File: src/rtl/sample_link_framer.sv
// Sample link framer: periodically captures CHANNELS x DATA_W samples and streams them as
// a byte frame: HEADER, seq, payload (channel 0 first, MSB byte first), checksum.
module sample_link_framer #(
    parameter int unsigned DATA_W        = 8,
    parameter int unsigned CHANNELS      = 4,
    parameter int unsigned SAMPLE_PERIOD = 720,
    parameter logic [7:0]  HEADER        = 8'hA5
) (
    input  logic                         clock,
    input  logic                         resetN,
    input  logic                         sync_in,
    input  logic [CHANNELS*DATA_W-1:0]   ad,
    input  logic                         out_ready,
    output logic [7:0]                   out_data,
    output logic                         out_valid,
    output logic                         out_sof,
    output logic                         armed,
    output logic                         overrun,
    output logic [7:0]                   seq
);

    localparam int unsigned PAY_BYTES = CHANNELS * DATA_W / 8;
    localparam int unsigned BPS       = DATA_W / 8;
    localparam int unsigned CNT_W     = $clog2(SAMPLE_PERIOD);
    localparam int unsigned IDX_W     = 6;
    localparam logic [CNT_W-1:0] CNT_LAST = CNT_W'(SAMPLE_PERIOD - 1);
    localparam logic [IDX_W-1:0] IDX_LAST = IDX_W'(PAY_BYTES - 1);

    typedef enum logic [2:0] {StIdle, StHdr, StSeq, StPay, StCsum} state_e;

    state_e                       r_state;
    state_e                       w_state_next;
    logic [CNT_W-1:0]             r_cnt;
    logic                         r_armed;
    logic [7:0]                   r_seq;
    logic [7:0]                   r_seq_next;
    logic [CHANNELS*DATA_W-1:0]   r_payload;
    logic                         r_overrun;
    logic [IDX_W-1:0]             r_idx;
    logic [IDX_W-1:0]             w_idx_next;
    logic                         w_tick;
    logic                         w_xfer;
    logic                         w_accept;
    logic [7:0]                   w_csum;
    logic [7:0]                   w_pay_byte;

    // Tick on the arming edge, then whenever the running counter is back at 0.
    always_comb begin
        w_tick = sync_in && (!r_armed || (r_cnt == '0));
        w_xfer = out_valid && out_ready;
    end

    // Arm/disarm control and the free-running sample period counter.
    always_ff @(posedge clock or negedge resetN) begin
        if (!resetN) begin
            r_armed <= 1'b0;
            r_cnt   <= '0;
        end else if (!sync_in) begin
            r_armed <= 1'b0;
            r_cnt   <= '0;
        end else if (!r_armed) begin
            r_armed <= 1'b1;
            r_cnt   <= CNT_W'(1);
        end else if (r_cnt == CNT_LAST) begin
            r_cnt <= '0;
        end else begin
            r_cnt <= r_cnt + 1'b1;
        end
    end

    // Next-state logic; a tick is accepted in IDLE or alongside the final checksum transfer.
    always_comb begin
        w_state_next = r_state;
        w_idx_next   = r_idx;
        w_accept     = 1'b0;
        unique case (r_state)
            StIdle: begin
                if (w_tick) begin
                    w_accept     = 1'b1;
                    w_state_next = StHdr;
                end
            end
            StHdr: begin
                if (w_xfer) w_state_next = StSeq;
            end
            StSeq: begin
                if (w_xfer) begin
                    w_state_next = StPay;
                    w_idx_next   = '0;
                end
            end
            StPay: begin
                if (w_xfer) begin
                    if (r_idx == IDX_LAST) w_state_next = StCsum;
                    else                   w_idx_next   = r_idx + 1'b1;
                end
            end
            StCsum: begin
                if (w_xfer) begin
                    if (w_tick) begin
                        w_accept     = 1'b1;
                        w_state_next = StHdr;
                    end else begin
                        w_state_next = StIdle;
                    end
                end
            end
            default: w_state_next = StIdle;
        endcase
    end

    // FSM state, payload capture, sequence numbering and sticky overrun.
    always_ff @(posedge clock or negedge resetN) begin
        if (!resetN) begin
            r_state    <= StIdle;
            r_idx      <= '0;
            r_payload  <= '0;
            r_seq      <= 8'd0;
            r_seq_next <= 8'd0;
            r_overrun  <= 1'b0;
        end else begin
            r_state <= w_state_next;
            r_idx   <= w_idx_next;
            if (w_accept) begin
                r_payload  <= ad;
                r_seq      <= r_seq_next;
                r_seq_next <= r_seq_next + 8'd1;
            end
            if (w_tick && !w_accept) r_overrun <= 1'b1;
        end
    end

    // Payload byte select (channel-major, MSB byte first) and running checksum.
    always_comb begin
        w_pay_byte = 8'd0;
        w_csum     = r_seq;
        for (int j = 0; j < int'(PAY_BYTES); j++) begin
            if (r_idx == IDX_W'(j)) begin
                w_pay_byte = r_payload[(j / int'(BPS)) * int'(DATA_W)
                                       + (int'(BPS) - 1 - (j % int'(BPS))) * 8 +: 8];
            end
            w_csum = w_csum + r_payload[j*8 +: 8];
        end
    end

    // Output byte mux driven straight from the registered state.
    always_comb begin
        out_valid = (r_state != StIdle);
        out_sof   = (r_state == StHdr);
        out_data  = 8'd0;
        unique case (r_state)
            StHdr:   out_data = HEADER;
            StSeq:   out_data = r_seq;
            StPay:   out_data = w_pay_byte;
            StCsum:  out_data = w_csum;
            default: out_data = 8'd0;
        endcase
    end

    assign armed   = r_armed;
    assign overrun = r_overrun;
    assign seq     = r_seq;

endmodule

File: config.mk
export PLATFORM = asap7
export DESIGN_NAME = sample_link_framer
export DESIGN_NICKNAME = d
export VERILOG_FILES = /design/src/rtl/sample_link_framer.sv
export SDC_FILE = /design/constraint.sdc
export NUM_CORES = 1
export LEC_CHECK = 0
export ABC_AREA = 1
export BUFFER_PORTS_ARGS = -buffer_cell BUFx2_ASAP7_75t_R
export CORE_ASPECT_RATIO = 0.5
export CORE_UTILIZATION = 65
export CORNER = WC
export CTS_CLUSTER_SIZE = 28
export DETAILED_ROUTE_END_ITERATION = 6
export HOLD_SLACK_MARGIN = 6.0
export PLACE_DENSITY = 0.88
export SYNTH_ARGS = -nofsm -noshare
export SYNTH_HDL_FRONTEND = slang
export SYNTH_SLANG_ARGS = --single-unit
File: constraint.sdc
# times in ps, capacitances in fF
create_clock -name clock -period 2240 [get_ports clock]
set_clock_uncertainty 20 [all_clocks]
set_input_delay 224 -clock clock [delete_from_list [all_inputs] [get_ports clock]]
set_output_delay 224 -clock clock [all_outputs]
set_load 3 [all_outputs]
=== After elaboration in Yosys (flattened, before gate mapping) ===
Index checks and enable logic that the tools add are counted.

* Add/subtract/negate cells: 7
* Reduce and logical (&&, ||, !) cells: 13
* Eq/ne operators: 15
* Multiplexer cells: 24

{| class="wikitable"
|+ Operator list
! cell !! number
|-
| adder 8 bit || 4
|-
| two-way mux 8 bit || 4
|-
| case mux 8 bit (4 select lines) || 1
|-
| two-way mux 10 bit || 3
|-
| two-way mux 3 bit || 6
|-
| two-way mux 6 bit || 3
|-
| case mux 3 bit (5 select lines) || 1
|-
| equality test 6 x 2 -> 1 bit, second input constant || 2
|-
| != test 2 bit, second input constant || 6
|-
| case mux 6 bit (2 select lines) || 1
|-
| adder 10 x 1 -> 10 bit, second input constant || 1
|-
| equality test 10 bit, second input constant || 1
|-
| zero test 10 bit || 1
|-
| adder 8 x 1 -> 8 bit, second input constant || 1
|-
| adder 6 x 1 -> 6 bit, second input constant || 1
|-
| equality test 3 x 2 -> 1 bit, second input constant || 2
|-
| equality test 6 x 1 -> 1 bit, second input constant || 1
|-
| zero test 6 bit || 1
|-
| AND reduction 6 bit || 1
|-
| two-way mux 1 bit || 4
|-
| AND reduction 4 bit || 1
|-
| equality test 3 x 1 -> 1 bit, second input constant || 1
|-
| equality test 3 bit, second input constant || 1
|-
| logical AND 1 bit || 3
|-
| other kinds (7) || 8
|}

* Register bits: 69
* Input bits: 36
* Output and inout bits: 20

=== Logic depth before layout (Yosys ltp) ===
Gate-level depths: netlist (run 1).

* Depth after elaboration: 8
* Depth in mapped cells: 15
* Mapped depth without buffers: 15

=== Worst setup path after synthesis (run 1) ===
Ideal clock, no wire load.

* Path kind: register -> output
* From: reg r_seq[0], in the netlist seq[0]
* To: out out_data[2]
* Arrival: 716.1 ps
* Required time: 1996.0 ps
* Slack: 1279.9 ps
* Cell stages (with the launch flop): 13
* Cell sequence: DFFASRHQNx1 INVx1 FAx1 NOR2x1 FAx1 INVx1 NAND2x1 INVx1 FAx1 INVx1 AOI22x1 OA211x2 NAND2x1

* Longest elaborated chain between the ends: 5

{| class="wikitable"
|+ RTL lines
! what !! line !! source
|-
| start, declared || 35 || <nowiki>logic [7:0] r_seq;</nowiki>
|-
| start signal, assigned || 126 || <nowiki>r_seq <= r_seq_next;</nowiki>
|-
| adder 8 bit (4 in a row) || 142 || <nowiki>w_csum = w_csum + r_payload[j*8 +: 8];</nowiki>
|-
| case mux 8 bit (4 select lines) || 151 || <nowiki>unique case (r_state)</nowiki>
|-
| end, declared || 14 || <nowiki>output logic [7:0] out_data,</nowiki>
|}

Every way passes these cells.

=== Final worst setup path (run 1) ===
* From: reg r_seq[0], in the netlist seq[0]
* To: out out_data[5]

The elaborated chain is that of the path after synthesis.

==> results of run 1 <==
state kept, by name, indices dropped and copies added, names as in the netlist:
register,cells
r_payload,32
r_cnt,10
r_seq_next,8
seq,8
r_idx,6
r_state,3
armed,1
overrun,1
worst max-delay path: stages (launching register included):
cell         delay, ps
DFFASRHQNx1        112
INVx1               38
FAx1               134
NOR2x1              49
FAx1               100
INVx1               40
NAND2x1             27
INVx1               23
FAx1                55
NOR3x1              50
INVx1               29
AND3x1              42
OAI21x1             17
NAND2x1             25
BUFx2               38
cell usage after synthesis (2+ instances only):
| cell type | n | area (um^2) |
|---|---|---|
| AND2x2 | 10 | 0.8748 |
| AND3x1 | 19 | 1.662 |
| AO21x1 | 19 | 1.662 |
| AO22x1 | 2 | 0.2624 |
| AOI21x1 | 17 | 1.983 |
| AOI22x1 | 4 | 0.5832 |
| BUFx12f | 3 | 0.7873 |
| BUFx3 | 6 | 0.5249 |
| BUFx4f | 4 | 0.4666 |
| DFFASRHQNx1 | 69 | 26.16 |
| FAx1 | 20 | 4.082 |
| INVx1 | 102 | 4.461 |
| INVx2 | 2 | 0.1166 |
| NAND2x1 | 78 | 6.823 |
| NAND2x2 | 5 | 0.7290 |
| NAND3x1 | 5 | 0.8019 |
| NOR2x1 | 35 | 3.062 |
| NOR2x2 | 4 | 0.5832 |
| NOR3x1 | 2 | 0.3208 |
| OA211x2 | 2 | 0.2333 |
| OA21x2 | 10 | 1.021 |
| OAI21x1 | 64 | 7.465 |
| OR2x2 | 3 | 0.2624 |
| OR3x1 | 5 | 0.4374 |
| OR4x1 | 2 | 0.2041 |
| XNOR2x2 | 3 | 0.4811 |
| XOR2x2 | 20 | 3.208 |
worst paths after layout:
path	from	to	slack (ps)	cells past startpoint
max in group asynchronous	resetN	r_payload[29]$_DFFE_PN0P_	1861	2
max reg2reg	r_cnt[4]$_DFF_PN0_	seq[3]$_DFFE_PN0P_	1593	8
min in group asynchronous	resetN	r_seq_next[2]$_DFFE_PN0P_	140	1
max	seq[0]$_DFFE_PN0P_	out_data[5]	1125	14
min reg2reg	r_seq_next[7]$_DFFE_PN0P_	seq[7]$_DFFE_PN0P_	61	1
min	r_seq_next[7]$_DFFE_PN0P_	seq[7]$_DFFE_PN0P_	61	1
kinds of logic after synthesis:
group                    share of synthesized area (%)
other                                          0.06253
AND/OR/NAND/NOR                                  22.68
AO/OA/AOI/OAI                                    19.17
flip-flops                                       37.39
adder cells (fa/ha/maj)                          6.023
buffers and inverters                            9.400
XOR/XNOR                                         5.273
per-layer routing:
| metal | wire, um | GRT usage, % |
|---|---|---|
| M3 | 593 | 19.02 |
| M5 | 45 | 2.621 |
| M7 | 0 | 0 |
| M2 | 450 | 25.28 |
| M6 | 0 | 0 |
| M4 | 188 | 4.348 |
metrics by stage:
stage                     setup WS, ps  std cells
after floorplan                   1280        589
after global routing              1075        699
final                             1125        699
after global placement            1248        683
after CTS                         1125        699
after detailed placement          1229        683
area by class of cell:
cell class | count | area share (%)
clock buffers | 12 | 1.748
clock inverters | 4 | 0.4648
inverters | 104 | 5.838
multi-input cells | 332 | 47.41
flip-flops and latches | 69 | 33.35
well taps | 52 | 1.933
tie cells | 69 | 3.848
repair buffers | 57 | 5.410
==> flow_summary.rst, run 1 <==
.. list-table::
   :header-rows: 1

   * - Metric
     - Value
   * - Initial Utilization
     - 68.10%
   * - Mapped Avg Cell Area
     - 0.1343 um^2
   * - Port Buffer Count
     - 55
   * - Max frequency
     - 0.8969 GHz
   * - Half-perimeter wire length of the detailed placement result
     - 1.047 mm
   * - GRT Resource Usage Total
     - 10.44%
   * - Max Buffers Root-to-Sink
     - 2
   * - Placement-stage cell area
     - 76.69 um^2
   * - Total Wirelength
     - 1.279 mm
   * - Gate Count Post-Synth
     - 521
   * - Data required time of the critical path
     - 1996 ps
   * - Total CTS buffers
     - 9
   * - Setup TNS
     - 0 ps
   * - Overall via count from detail_route
     - 4705
   * - Sum of overflow across all layers after global routing
     - 0
   * - Reported max-cap violation count
     - 0
   * - Combined area of the multi-input logic cells
     - 37.18 um^2
   * - Most common cell after layout, fill and taps aside
     - INVx1
   * - Flip-flop and latch area
     - 26.16 um^2
   * - Fraction of layout instances using a drive strength above 1
     - 20.56%
   * - Vias per std cell
     - 6.731
   * - Fin. max-slew vios
     - 0
   * - Final design area excluding fillers
     - 78.43 um^2
   * - Maximum level of the CTS H-tree
     - 3
   * - Hold WC Path Type
     - register to register
   * - Async set-reset flop share out of synthesis
     - 100.0%
   * - Setup repair after global routing missed its margin
     - no
   * - Count of nets left with antenna violations after detail routing
     - 0
   * - Routability Congestion
     - 0.5917
   * - Type of destination of the critical path
     - primary output
   * - Commonest non-fill, non-tap cells in the layout
     - 102 x INVx1, 78 x NAND2x1, 69 x DFFASRHQNx1, 69 x TIEHIx1, 64 x OAI21x1
   * - Total die area
     - 155.6 um^2
   * - Post-route core utilization
     - 76.34%
   * - Standard-cell row count
     - 26
   * - Area of the placeable core
     - 102.7 um^2
   * - Total standard cell area after synthesis
     - 69.96 um^2
   * - Clock sink count
     - 69
   * - Detail-routed net length per standard cell
     - 1.830 um
   * - Minimum period implied by the final worst setup slack
     - 1115 ps
   * - DRC violation total after the first TritonRoute iteration
     - 125
   * - Number of inserted filler cells in the final layout
     - 516
   * - Crit-path max FO
     - 3
   * - Horizontal extent of the die
     - 16.67 um
   * - First-pass GRT wire length
     - 2.086 mm
   * - CTS-repair resized insts
     - 0
   * - Boundary Pins
     - 56
   * - Result of the run
     - finished clean
   * - Sequential-to-total area share from yosys stat
     - 37.39%
   * - # nets final
     - 698
   * - Final-report hold violation count
     - 0
   * - Number of DRC violations after detailed routing
     - 0
   * - Worst setup SP type
     - register
   * - Clock tree from TritonCTS
     - done
   * - Later-pin clock latency in the skew report
     - 92 ps
   * - Maximum number of pins on one net before global-route repair
     - 83
   * - Clock slew at reported path FFs
     - 35 ps
   * - Number of inserted diodes
     - 0
   * - Transition time at the pin with the least slew margin
     - 298.9 ps
   * - Via count of the first global-routing pass
     - 4310
   * - Count of hold-fix buffers inserted at cts
     - 0
   * - Relative slew slack
     - 6.608%
   * - Final period util
     - 49.77%
   * - Buffer cell driving the clock tree root
     - BUFx4
   * - Vertical die dimension
     - 9.336 um
   * - CP Data Arrival Time
     - 871 ps
   * - Distinct cell type count of the synthesized netlist
     - 33
   * - Synth warn
     - 1
   * - Flip-flop and latch count after synthesis
     - 69
   * - Detailed Routing Iterations Pass 1
     - 3
   * - Final setup fails
     - 0
   * - WS Path Type
     - register to primary output
   * - Area grow syn2layout
     - 12.11%
   * - Primary FF master, synth
     - DFFASRHQNx1
   * - Post-CTS repair timing setup buffer count
     - 0
   * - Worst-case hold slack
     - 61.01 ps
Power of run 1 is left out: the tool's default activity adds up to more than one toggle a clock period on the data nets, which glitch-free logic cannot reach.
==> run 2, diff against run 1 <==
ABC_AREA = 0   (was 1)
CORE_UTILIZATION = 59   (was 65)
PLACE_DENSITY = 0.82   (was 0.88)
clock period = 1154 ps   (was 2240 ps; I/O delays follow)
==> run 2 against run 1 <==
  * First-iteration DRC count decreased by 3.2%
  * Cell count down 13%
  * Die area decreased by 1.6%
  * Utilization down 6.6 points
  * Synthesized cell count down 17%
  * Synthesized area is 11% lower
  * Count of clock-buffer cells in the layout unchanged
  * Critical endpoint is now out_data[7]
==> flow_summary.rst, run 2 <==
.. list-table::
   :header-rows: 1

   * - Metric
     - Value
   * - Result of the run
     - finished clean (unchanged)
   * - Maximum level of the CTS H-tree
     - 3 (unchanged)
   * - Gate Count Post-Synth
     - 430 (was 521)
   * - DRC violation total after the first TritonRoute iteration
     - 121 (was 125)
   * - Worst R2R Start
     - r_cnt[0]$_DFF_PN0_ (was r_cnt[4]$_DFF_PN0_)
   * - Number of inserted filler cells in the final layout
     - 555 (was 516)
   * - First-pass GRT wire length
     - 1.987 mm (was 2.086 mm)
   * - Boundary Pins
     - 56 (unchanged)
   * - Count of nets left with antenna violations after detail routing
     - 0 (unchanged)
   * - Synth warn
     - 1 (unchanged)
   * - Total die area
     - 153.2 um^2 (was 155.6 um^2)
   * - Buffer cell driving the clock tree root
     - BUFx4 (unchanged)
   * - Minimum period implied by the final worst setup slack
     - 1107 ps
   * - Standard-cell row count
     - 26 (unchanged)
   * - Distinct cell type count of the synthesized netlist
     - 37 (was 33)
   * - Clock sink count
     - 69 (unchanged)
   * - Cell types occupying the most area after synthesis
     - DFFASRHQNx1 42%, FAx1 6.6%, AO21x1 5.9% (was DFFASRHQNx1 37%, OAI21x1 11%, NAND2x1 9.8%)
   * - End of the worst register-to-register path
     - r_seq_next[7]$_DFFE_PN0P_ (was seq[3]$_DFFE_PN0P_)
   * - Post-synth top area cell
     - DFFASRHQNx1 (unchanged)
   * - # nets final
     - 605 (was 698)
   * - Overall via count from detail_route
     - 4423 (was 4705)
   * - Via count of the first global-routing pass
     - 4024 (was 4310)
   * - Reported max-cap violation count
     - 0 (unchanged)
   * - Later-pin clock latency in the skew report
     - 93 ps (was 92 ps)
   * - Post-placement worst setup slack
     - 160.0 ps (was 1229 ps)
   * - Primary FF master, synth
     - DFFASRHQNx1 (unchanged)
   * - Top reg by flops
     - r_payload (unchanged)
   * - Mapped Avg Cell Area
     - 0.1449 um^2 (was 0.1343 um^2)
   * - Total Wirelength
     - 1.232 mm (was 1.279 mm)
   * - Final period util
     - 95.95%
   * - Clock slew at reported path FFs
     - 36 ps (was 35 ps)
   * - GRT Resource Usage Total
     - 10.10% (was 10.44%)
   * - Final-report hold violation count
     - 0 (unchanged)
   * - Flip-flop and latch area
     - 26.16 um^2 (unchanged)
   * - Final setup fails
     - 0 (unchanged)
   * - Flip-flop count of the largest register after layout
     - 32 (unchanged)
   * - Async set-reset flop share out of synthesis
     - 100.0% (unchanged)
   * - Type of destination of the critical path
     - primary output (unchanged)
   * - Most common library cells after synthesis
     - 69 x DFFASRHQNx1, 66 x INVx1, 42 x AO21x1, 40 x AND3x1, 25 x NAND2x1 (was 102 x INVx1, 78 x NAND2x1, 69 x DFFASRHQNx1, 64 x OAI21x1, 35 x NOR2x1)
   * - Number of inserted diodes
     - 0 (unchanged)
   * - Total CTS buffers
     - 9 (unchanged)
   * - Max frequency
     - 0.9031 GHz
   * - Crit-path max FO
     - 4 (was 3)
   * - WS Path Type
     - register to primary output (unchanged)
   * - Fin. max-slew vios
     - 0 (unchanged)
   * - Detail-routed net length per standard cell
     - 2.033 um (was 1.830 um)
   * - Fraction of layout instances using a drive strength above 1
     - 28.34% (was 20.56%)
   * - Initial Utilization
     - 61.31% (was 68.10%)
   * - Detailed Routing Iterations Pass 1
     - 4 (was 3)
   * - Data required time of the critical path
     - 1019 ps (was 1996 ps)
   * - Max Buffers Root-to-Sink
     - 2 (unchanged)
   * - Sequential-to-total area share from yosys stat
     - 41.99% (was 37.39%)
   * - Relative slew slack
     - 21.69% (was 6.608%)
   * - Port Buffer Count
     - 55 (unchanged)
   * - Worst-case register-to-register setup slack
     - 511 ps (was 1593 ps)
   * - Setup repair after global routing missed its margin
     - no (unchanged)
   * - WL M2
     - 441 um (was 450 um)
   * - Post-route core utilization
     - 69.79% (was 76.34%)
   * - M4 routed wirelength
     - 163 um (was 188 um)
   * - Commonest non-fill, non-tap cells in the layout
     - 69 x DFFASRHQNx1, 69 x TIEHIx1, 66 x INVx1 (was 102 x INVx1, 78 x NAND2x1, 69 x DFFASRHQNx1, 69 x TIEHIx1, 64 x OAI21x1)
   * - CTS-repair resized insts
     - 0 (unchanged)
   * - CP Data Arrival Time
     - 972 ps (was 871 ps)
   * - Area of the placeable core
     - 101.6 um^2 (was 102.7 um^2)
   * - Transition time at the pin with the least slew margin
     - 250.6 ps (was 298.9 ps)
   * - Vertical die dimension
     - 9.265 um (was 9.336 um)
   * - Clock tree from TritonCTS
     - done (unchanged)
   * - Registers with the highest flip-flop counts
     - r_payload: 32 flops, r_cnt: 10 flops (unchanged)
   * - Reg2reg path depth
     - 6 (was 8)
   * - Worst setup SP type
     - register (unchanged)
   * - Most common cell in the netlist
     - DFFASRHQNx1 (was INVx1)
   * - Half-perimeter wire length of the detailed placement result
     - 910.1 um (was 1.047 mm)
   * - Area grow syn2layout
     - 13.83% (was 12.11%)
   * - Combined area of the multi-input logic cells
     - 31.42 um^2 (was 37.18 um^2)
   * - Setup TNS
     - 0 ps (unchanged)
   * - Amount of wire on M3 after detailed routing
     - 576 um (was 593 um)
   * - Sum of overflow across all layers after global routing
     - 0 (unchanged)
   * - Total standard cell area after synthesis
     - 62.29 um^2 (was 69.96 um^2)
   * - Final worst slack
     - 46.73 ps (was 1125 ps)
   * - Vias per std cell
     - 7.299 (was 6.731)
   * - Maximum number of pins on one net before global-route repair
     - 38 (was 83)
   * - Routability Congestion
     - 0.5896 (was 0.5917)
   * - Hold WC Path Type
     - input port to asynchronous set/reset pin (was register to register)
   * - Number of DRC violations after detailed routing
     - 0 (unchanged)
   * - Proportion of netlist area held by the largest area contributor
     - 41.99% (was 37.39%)
   * - Flip-flop and latch count after synthesis
     - 69 (unchanged)
   * - Horizontal extent of the die
     - 16.53 um (was 16.67 um)
## run 2: layout make-up
cell class | count | share of cell area, %
clock buffers | 12 | 1.933
flip-flops and latches | 69 | 36.89
repair buffers | 57 | 5.881
tie cells | 69 | 4.257
multi-input cells | 277 | 44.31
well taps | 52 | 2.139
clock inverters | 4 | 0.5141
inverters | 66 | 4.072
## run 2: through the flow
step / instances / hold WS [ps] / instance area [um^2]
global route: 606 / 15.95 / 70.90
CTS: 605 / 8.039 / 70.83
finish: 606 / 15.16 / 70.90
global placement: 589 / 78.05 / 69.09
detailed placement: 589 / 78.83 / 69.09
floorplan: 498 / 67.15 / 65.26
## run 2: critical path, stage by stage, from the launching register on
cell and delay, ps:
DFFASRHQNx1 99, INVx1 37, FAx1 138, NOR2x1 48, FAx1 128, OR3x1 62
INVx1 26, FAx1 39, MAJx2 51, MAJx2 48, MAJx2 46, MAJx2 45
XNOR2x2 41, AO21x1 30, BUFx2 37
## run 2: logic make-up (layout without fill, tap and decap cells)
kind of cell | after synthesis | in the layout | share of synthesized area (%)
adder cells (fa/ha/maj) | 24 | 24 | 7.397
flip-flops | 69 | 69 | 41.99
AND/OR/NAND/NOR | 130 | 130 | 18.94
XOR/XNOR | 28 | 28 | 7.210
other | 1 | 69 | 0.07022
AO/OA/AOI/OAI | 95 | 95 | 16.90
buffers and inverters | 83 | 139 | 7.491
## run 2: repair_timing
| item | 4_1_cts | 5_1_grt |
|---|---|---|
| setup buffers | 0 | 0 |
| hold endpoints to repair | 0 | 1 |
| hold buffers | 0 | 1 |
## run 2: routing by layer
metal | part of all wire (%) | vias up | GRT usage, %
M7 | 0 | - | 0
M6 | 0 | 0 | 0
M5 | 4.1 | 0 | 3.105
M4 | 13 | 58 | 3.145
M3 | 47 | 385 | 18.85
M2 | 36 | 2403 | 24.62
M1 | - | 1577 | -
## run 2: worst max path at each step
stage                             start     endpoint  slack [ps]  cells after the start
3_3_place_gp         seq[0]$_DFFE_PN0P_  out_data[7]         179                     14
4_1_cts              seq[0]$_DFFE_PN0P_  out_data[7]          53                     14
3_5_place_dp   r_payload[0]$_DFFE_PN0P_  out_data[7]         160                     14
6_report       r_payload[0]$_DFFE_PN0P_  out_data[7]          47                     14
5_1_grt        r_payload[0]$_DFFE_PN0P_  out_data[7]          13                     14
2_1_floorplan        seq[1]$_DFFE_PN0P_  out_data[7]         212                     15
Power of run 2 is left out for the same reason.
